### config.mk
export PLATFORM = ihp-sg13g2
export DESIGN_NAME = fifo_generator
export DESIGN_NICKNAME = d
export VERILOG_FILES = /design/src/rtl/fifo_generator.sv
export SDC_FILE = /design/constraint.sdc
export NUM_CORES = 1
export LEC_CHECK = 0
export BUFFER_PORTS_ARGS = -buffer_cell sg13g2_buf_2
export CORE_UTILIZATION = 35
export CTS_CLUSTER_SIZE = 8
export DETAILED_ROUTE_END_ITERATION = 6
export GPL_ROUTABILITY_DRIVEN = 0
export PLACE_DENSITY = 0.59
export SLEW_MARGIN = 40
export SYNTH_ARGS = -nofsm -noshare
export SYNTH_HDL_FRONTEND = slang
export SYNTH_SLANG_ARGS = --single-unit
### constraint.sdc
create_clock -name clk -period 2.95 [get_ports clk]
set_input_delay 0.295 -clock clk [delete_from_list [all_inputs] [get_ports clk]]
set_output_delay 0.295 -clock clk [all_outputs]
set_load 0.01 [all_outputs]
### src/rtl/fifo_generator.sv
//------------------------------------------------------------------------------
// Module   : fifo_generator
// Brief    : Single-clock FIFO with registered full/empty/almost flags.
// Revision : 1.0
//------------------------------------------------------------------------------
`default_nettype none

module fifo_generator #(
    parameter int DATA_W = 8,
    parameter int DEPTH  = 16,
    parameter int ADDR_W = 4
) (
    input  logic              clk,
    input  logic              rst,
    input  logic [DATA_W-1:0] din,
    input  logic              wr_en,
    input  logic              rd_en,
    output logic [DATA_W-1:0] dout,
    output logic              full,
    output logic              almost_full,
    output logic              empty,
    output logic              almost_empty
);

    localparam logic [ADDR_W:0] c_DEPTH    = ADDR_W'(DEPTH) == '0 ? {1'b1, {ADDR_W{1'b0}}}
                                                              : (ADDR_W+1)'(DEPTH);
    localparam logic [ADDR_W:0] c_DEPTH_M1 = c_DEPTH - 1'b1;
    localparam logic [ADDR_W:0] c_ONE      = (ADDR_W+1)'(1);

    logic [DATA_W-1:0] mem_q [DEPTH];

    logic [ADDR_W-1:0] wr_ptr_q, wr_ptr_d;
    logic [ADDR_W-1:0] rd_ptr_q, rd_ptr_d;
    logic [ADDR_W:0]   count_q,  count_d;
    logic [DATA_W-1:0] dout_q,   dout_d;
    logic              full_q,   full_d;
    logic              afull_q,  afull_d;
    logic              empty_q,  empty_d;
    logic              aempty_q, aempty_d;

    logic w_wr_acc;
    logic w_rd_acc;

    // Acceptance uses the registered flags, i.e. the state before the edge.
    assign w_wr_acc = wr_en && !full_q;
    assign w_rd_acc = rd_en && !empty_q;

    always_comb begin
        wr_ptr_d = wr_ptr_q;
        rd_ptr_d = rd_ptr_q;
        count_d  = count_q;
        dout_d   = dout_q;

        if (w_wr_acc) begin
            wr_ptr_d = wr_ptr_q + 1'b1;
        end
        if (w_rd_acc) begin
            rd_ptr_d = rd_ptr_q + 1'b1;
            dout_d   = mem_q[rd_ptr_q];
        end

        case ({w_wr_acc, w_rd_acc})
            2'b10:   count_d = count_q + c_ONE;
            2'b01:   count_d = count_q - c_ONE;
            default: count_d = count_q;
        endcase

        full_d   = (count_d == c_DEPTH);
        afull_d  = (count_d >= c_DEPTH_M1);
        empty_d  = (count_d == '0);
        aempty_d = (count_d <= c_ONE);
    end

    always_ff @(posedge clk or posedge rst) begin
        if (rst) begin
            wr_ptr_q <= '0;
            rd_ptr_q <= '0;
            count_q  <= '0;
            dout_q   <= '0;
            full_q   <= 1'b0;
            afull_q  <= 1'b0;
            empty_q  <= 1'b1;
            aempty_q <= 1'b1;
        end else begin
            wr_ptr_q <= wr_ptr_d;
            rd_ptr_q <= rd_ptr_d;
            count_q  <= count_d;
            dout_q   <= dout_d;
            full_q   <= full_d;
            afull_q  <= afull_d;
            empty_q  <= empty_d;
            aempty_q <= aempty_d;
        end
    end

    // Storage is left unreset so it can map onto RAM primitives.
    always_ff @(posedge clk) begin
        if (w_wr_acc) begin
            mem_q[wr_ptr_q] <= din;
        end
    end

    assign dout         = dout_q;
    assign full         = full_q;
    assign almost_full  = afull_q;
    assign empty        = empty_q;
    assign almost_empty = aempty_q;

endmodule

`default_nettype wire

==> run summary, run 1 <==
status = finished, violations left
violated checks = fanout limit
Synth cell types = 30
XOR/XNOR Fraction of Synth Area = 0.0122
Pre-Repair DR Iteration Count = 4
post-synthesis sequential area ratio = 0.573
simple-gate share of the synthesized area = 0.0531
largest net degree at the start of global routing = 17
num rows = 50
Post-CTS Hold Fix Bufs = 0
first-pass GRT wire length = 33500 um
Max FO, Critical Path = 8
TritonCTS Buffers = 49
synthesized area = 13100 sq um
Max Slew Vio Count = 0
Remaining Overflow, GRT = 0
MaxCap Viol Count = 0
Leak Pwr = 1420 nW
R2R Setup Slk = 1.28 ns
I/O pin total = 24
Hold Violations, Final = 0
worst slack, placed = 1.18 ns
Starting Density = 0.359
initial DRC count = 118
via count = 4216
logic gate share of total power = 0.235
Setup Total Neg Slack = 0 ns
Area contributors post-synth = dfrbpq_1, mux2_1, mux4_1
CTS resizes = 0
vias per cell = 5.86
P_int = 0.00703 W
#FFs+latches synth = 153
RSZ-0062 raised after global routing = false
CTS tree = done
max-fanout violation count = 1
ys flop type = dfrbpq_1
die height = 228 um
clock network power share = 0.260
switch share = 0.214
Core ar. = 36500 sq um
hold_ws = 0.125 ns
worst min path class = input port to flip-flop
CTS clk-pin slew, worst paths = 0.03 ns
Worst VDD drop = 0.00750 V
r2r startpoint = rd_ptr_q[0]
CTS root buf = buf_8
pwr/cell area = 576 nW/um^2
Die W = 228 um
post-synthesis compound-gate area fraction = 0.0238
Cell Chain, Critical Path = buf_1 > buf_1 > mux2_1 > mux4_1 > a21oi_1 > a21oi_1
H-tree depth = 5
Worst EP required = 3.19 ns
origin of the worst min-delay path = din[7]
Max Clk Rate = 599 MHz
Seq pwr share = 0.505
sw power = 0.00192 W
placed cells = 663
Synth Instances = 521
die area = 52200 sq um
share of Yosys cell area claimed by the top area cell type = 0.573
Post-Place Cell Area = 14000 sq um
setup ws final = 1.28 ns
syn avg cell area = 25.1 sq um
critical path type = flip-flop to flip-flop
Tapcell Cnt = 0
cell taking the most area after synthesis = dfrbpq_1
Finished Layout Cells = 719
routed wire length = 21900 um
CP max stage delay = 0.32 ns
NumNets Final = 726
remaining antenna violation count = 0
mux cell area share after synthesis = 0.292
DRC = 0
clock buffer depth = 3
Port Buffer Count = 23
Arr. time, crit path = 1.91 ns
fill count = 2103
fin crit period = 1.67 ns
worst skew pair latency = 0.37 ns
fin area = 15500 sq um
Crit. End Element = flip-flop
Slowest-stage cell, CP = dfrbpq_1
clock sinks = 153
Worst Skew = 0.00688 ns
worst slew margin relative to its limit = 0.718
DP Wirelength = 15700 um
setup bufs post-CTS = 0
initial antenna violation count = 0
crit path launch = rd_ptr_q[0]
synth warn = 1
ratio of cells with drive above 1 in the final layout = 0.110
WL/cell = 30.5 um
n_diodes = 0
Total GRT Usage = 0.0572
final-report setup violation count = 0
synthesis-to-finish area growth = 18.7%
slew of the pin with the lowest slew margin = 0.708 ns
Worst setup SP type = flip-flop
vias in the first global route = 4661
Final period util = 0.566
largest family of logic cells by synthesized area = multiplexers
area by class of cell:
class                      instances  area [sq um]  share of cell area
clock inverter                     7          38.1             0.00245
clock buffer                      49          1500              0.0968
timing repair buffer              70           550              0.0354
multi-input combinational        306          4980               0.321
tie                              128           929              0.0598
inverter                           6          32.7             0.00210
sequential                       153          7500               0.483
critical path: cells and delay by family, from the launching register on:
| family | cells | cell delay [ns] |
|---|---|---|
| buffers and inverters | 2 | 0.55 |
| flip-flops | 1 | 0.32 |
| multiplexers | 2 | 0.42 |
| AO/OA/AOI/OAI | 2 | 0.26 |
cells by family after synthesis:
family                 after synthesis
XOR/XNOR                            11
multiplexers                       184
other                                1
AO/OA/AOI/OAI                       34
buffers and inverters               61
flip-flops                         153
AND/OR/NAND/NOR                     77
path summary, 6_finish.rpt:
check                               to  depth (start not counted)
setup / recovery               dout[0]                          6
hold / removal             mem_q[0][7]                          2
setup reg to reg               dout[0]                          6
hold reg to reg                dout[0]                          2
max in group asynchronous      dout[6]                          4
min in group asynchronous         full                          2
synthesized netlist by cell type (2+ instances only):
cell / n
or3_1: 2
nor2_2: 2
dfrbpq_1: 153
mux4_1: 24
or4_1: 2
nand2b_1: 12
buf_1: 20
mux2_1: 160
nor3_1: 9
buf_2: 24
a21oi_1: 26
inv_1: 6
and2_1: 3
buf_8: 5
a22oi_1: 2
nand4_1: 2
xnor2_1: 10
nand3_1: 5
nand2_1: 15
nand2_2: 2
buf_4: 6
o21ai_1: 6
nor2_1: 18
power by group through the flow:
stage / combinational, W / sequential, W / clock, W
4_1_cts: 0.00213 / 0.00453 / 0.00235
3_3_place_gp: 0.00209 / 0.00451 / 0
6_report: 0.00210 / 0.00452 / 0.00233
2_1_floorplan: 0.00178 / 0.00438 / 0
5_1_grt: 0.00229 / 0.00460 / 0.00244
3_5_place_dp: 0.00211 / 0.00454 / 0
placed cells by master (no fill, tap or decap), types with 2 or more instances in the layout:
| cell type | count |
|---|---|
| a21oi_1 | 26 |
| a22oi_1 | 2 |
| and2_1 | 3 |
| buf_1 | 47 |
| buf_16 | 16 |
| buf_2 | 23 |
| buf_8 | 33 |
| dfrbpq_1 | 153 |
| inv_1 | 13 |
| mux2_1 | 160 |
| mux4_1 | 24 |
| nand2_1 | 15 |
| nand2_2 | 2 |
| nand2b_1 | 12 |
| nand3_1 | 5 |
| nand4_1 | 2 |
| nor2_1 | 18 |
| nor2_2 | 2 |
| nor3_1 | 9 |
| o21ai_1 | 6 |
| or3_1 | 2 |
| or4_1 | 2 |
| tiehi | 128 |
| xnor2_1 | 10 |
layer usage:
metal   wire length, um  GRT usage  up-vias  part of all wire
Metal5                0          0        -                 0
Metal4              106          0        0            0.0048
Metal3            10300     0.0998       20              0.47
Metal2            11500      0.131     1934              0.52
Metal1                -          -     2262                 -
stage by stage:
step | power (W) | utilization
floorplan | 0.00616 | -
global placement | 0.00660 | 0.384
detailed placement | 0.00666 | 0.384
CTS | 0.00901 | 0.426
global route | 0.00933 | 0.426
finish | 0.00894 | 0.426
sequential cells by signal, summed over array words and instances (netlist names):
signal	count
almost_empty	1
empty	1
count_q	5
almost_full	1
mem_q	128
full	1
rd_ptr_q	4
dout	8
wr_ptr_q	4
Power figures use the tool's default switching activity.
==> run 2, diff against run 1 <==
Settings changed: PLACE_DENSITY 0.59 to 0.61.
Clock period 2.95 ns to 1.5 ns, I/O delays scaled along.
==> run 2 against run 1 <==
Net effect:
- the flow still finishes with violations (fanout limit)
- fmax up 27%
- clock skew is 0.011 ns higher
- via count is 4.2% higher
- sequential share of layout area down 0.89 points
- non-clock buffer count is 24 higher
- worst hold slack worse by 0.10 ns
- critical endpoint is now dout[7]
==> run summary, run 2 (same netlist as run 1, synthesis figures left out) <==
MaxCap Viol Count = 0
first-pass GRT wire length = 34500 um
RSZ-0062 raised after global routing = false
worst skew pair latency = 0.38 ns
Worst EP required = 1.75 ns
r2r worst-path depth = 6
vias per cell = 5.91
Leak Pwr = 1400 nW
max reg flops = 128
I/O pin total = 24
Die W = 228 um
worst min path class = input port to flip-flop
vias in the first global route = 4897
critical path type = flip-flop to flip-flop
Remaining Overflow, GRT = 0
CTS clk-pin slew, worst paths = 0.03 ns
R2R Setup Slk = 0.19 ns
Core ar. = 36500 sq um
initial DRC count = 134
Tapcell Cnt = 0
TritonCTS Buffers = 49
largest net degree at the start of global routing = 17
Hold Violations, Final = 0
Worst R2R End = dout[7]
status = finished, violations left
Max Clk Rate = 763 MHz
Worst VDD drop = 0.0106 V
fill count = 2095
Starting Density = 0.359
crit path to = dout[7]
CP max stage delay = 0.22 ns
leading cell type in the layout, fill and taps excluded = mux2_1
Slowest-stage cell, CP = dfrbpq_1
n_diodes = 0
Total GRT Usage = 0.0589
Setup Total Neg Slack = 0 ns
CTS tree = done
most frequent cells in the layout = mux2_1, dfrbpq_1, tiehi, buf_1, buf_2
Pre-Repair DR Iteration Count = 5
num rows = 50
NumNets Final = 750
violated checks = fanout limit
initial antenna violation count = 0
die area = 52200 sq um
clock sinks = 153
Worst setup SP type = flip-flop
Worst Skew = 0.0175 ns
clock buffer depth = 3
sequential standard cell area = 7500 sq um
remaining antenna violation count = 0
CTS root buf = buf_8
Max Slew Vio Count = 0
Port Buffer Count = 23
area of the multi-input gates = 4980 sq um
Max FO, Critical Path = 8
Arr. time, crit path = 1.56 ns
ratio of cells with drive above 1 in the final layout = 0.136
r2r startpoint = rd_ptr_q[0]
slew of the pin with the lowest slew margin = 0.326 ns
routed wire length = 22500 um
H-tree depth = 5
pwr/cell area = 1120 nW/um^2
via count = 4391
DRC = 0
setup bufs post-CTS = 0
fin crit period = 1.31 ns
final-report setup violation count = 0
synthesis-to-finish area growth = 20.9%
Top reg by flops = mem_q
Crit. End Element = flip-flop
WL/cell = 30.3 um
Final period util = 0.874
die height = 228 um
max-fanout violation count = 1
worst slew margin relative to its limit = 0.870
Cell Chain, Critical Path = buf_2 > buf_2 > mux2_1 > mux4_1 > a21oi_1 > a21oi_1
hold_ws = 0.0206 ns
DP Wirelength = 16100 um
crit path launch = rd_ptr_q[0]
-- run 2: worst max-delay path: cells and delay by family, from the launching register on --
family / cells / cell delay (ns)
buffers and inverters: 2 / 0.34
AO/OA/AOI/OAI: 2 / 0.24
multiplexers: 2 / 0.38
flip-flops: 1 / 0.22
-- run 2: layout make-up --
class,count,area share
repair buffers,94,0.0531
clock inverters,7,0.00241
tie cells,128,0.0587
clock buffers,49,0.0951
flip-flops and latches,153,0.474
multi-input cells,306,0.315
inverters,6,0.00206
-- run 2: routing by layer --
layer,global-route usage,vias up,wire length [um]
Metal4,0.000838,0,341
Metal3,0.0984,57,10300
Metal1,-,2307,-
Metal2,0.140,2027,11900
Metal5,0,-,0
-- run 2: repair_timing --
item,CTS,global route
endpoints found under the setup margin,0,0
resized for setup,0,0
hold buffers,1,1
endpoints found under the hold margin,1,1
-- run 2: power breakdown --
part           internal (W)  switching, W  total (W)
logic               0.00263       0.00165    0.00428
registers           0.00814      0.000745    0.00888
clock network       0.00317       0.00139    0.00456
total                0.0139       0.00379     0.0177
-- run 2: worst min-delay path by stage --
| stage | from | endpoint | slack [ns] | cells after the start |
|---|---|---|---|---|
| global route | din[2] | mem_q[3][2] | 0.006 | 2 |
| finish | din[2] | mem_q[2][2] | 0.02 | 2 |
| global placement | count_q[4] | almost_full | 0.30 | 1 |
| CTS | rd_en | rd_ptr_q[0] | 0.004 | 3 |
| floorplan | rd_en | rd_ptr_q[0] | 0.28 | 2 |
| detailed placement | dout[6] | dout[6] | 0.29 | 2 |
-- run 2: stage by stage --
stage          power [W]  setup slack, ns  cell area, sq um  cells   util
2_1_floorplan     0.0121            0.455             14000    648      -
6_report          0.0177            0.189             15800    743  0.434
3_3_place_gp      0.0131            0.206             14200    685  0.391
5_1_grt           0.0185            0.130             15800    743  0.434
4_1_cts           0.0178            0.199             15800    742  0.433
3_5_place_dp      0.0132            0.213             14200    685  0.391
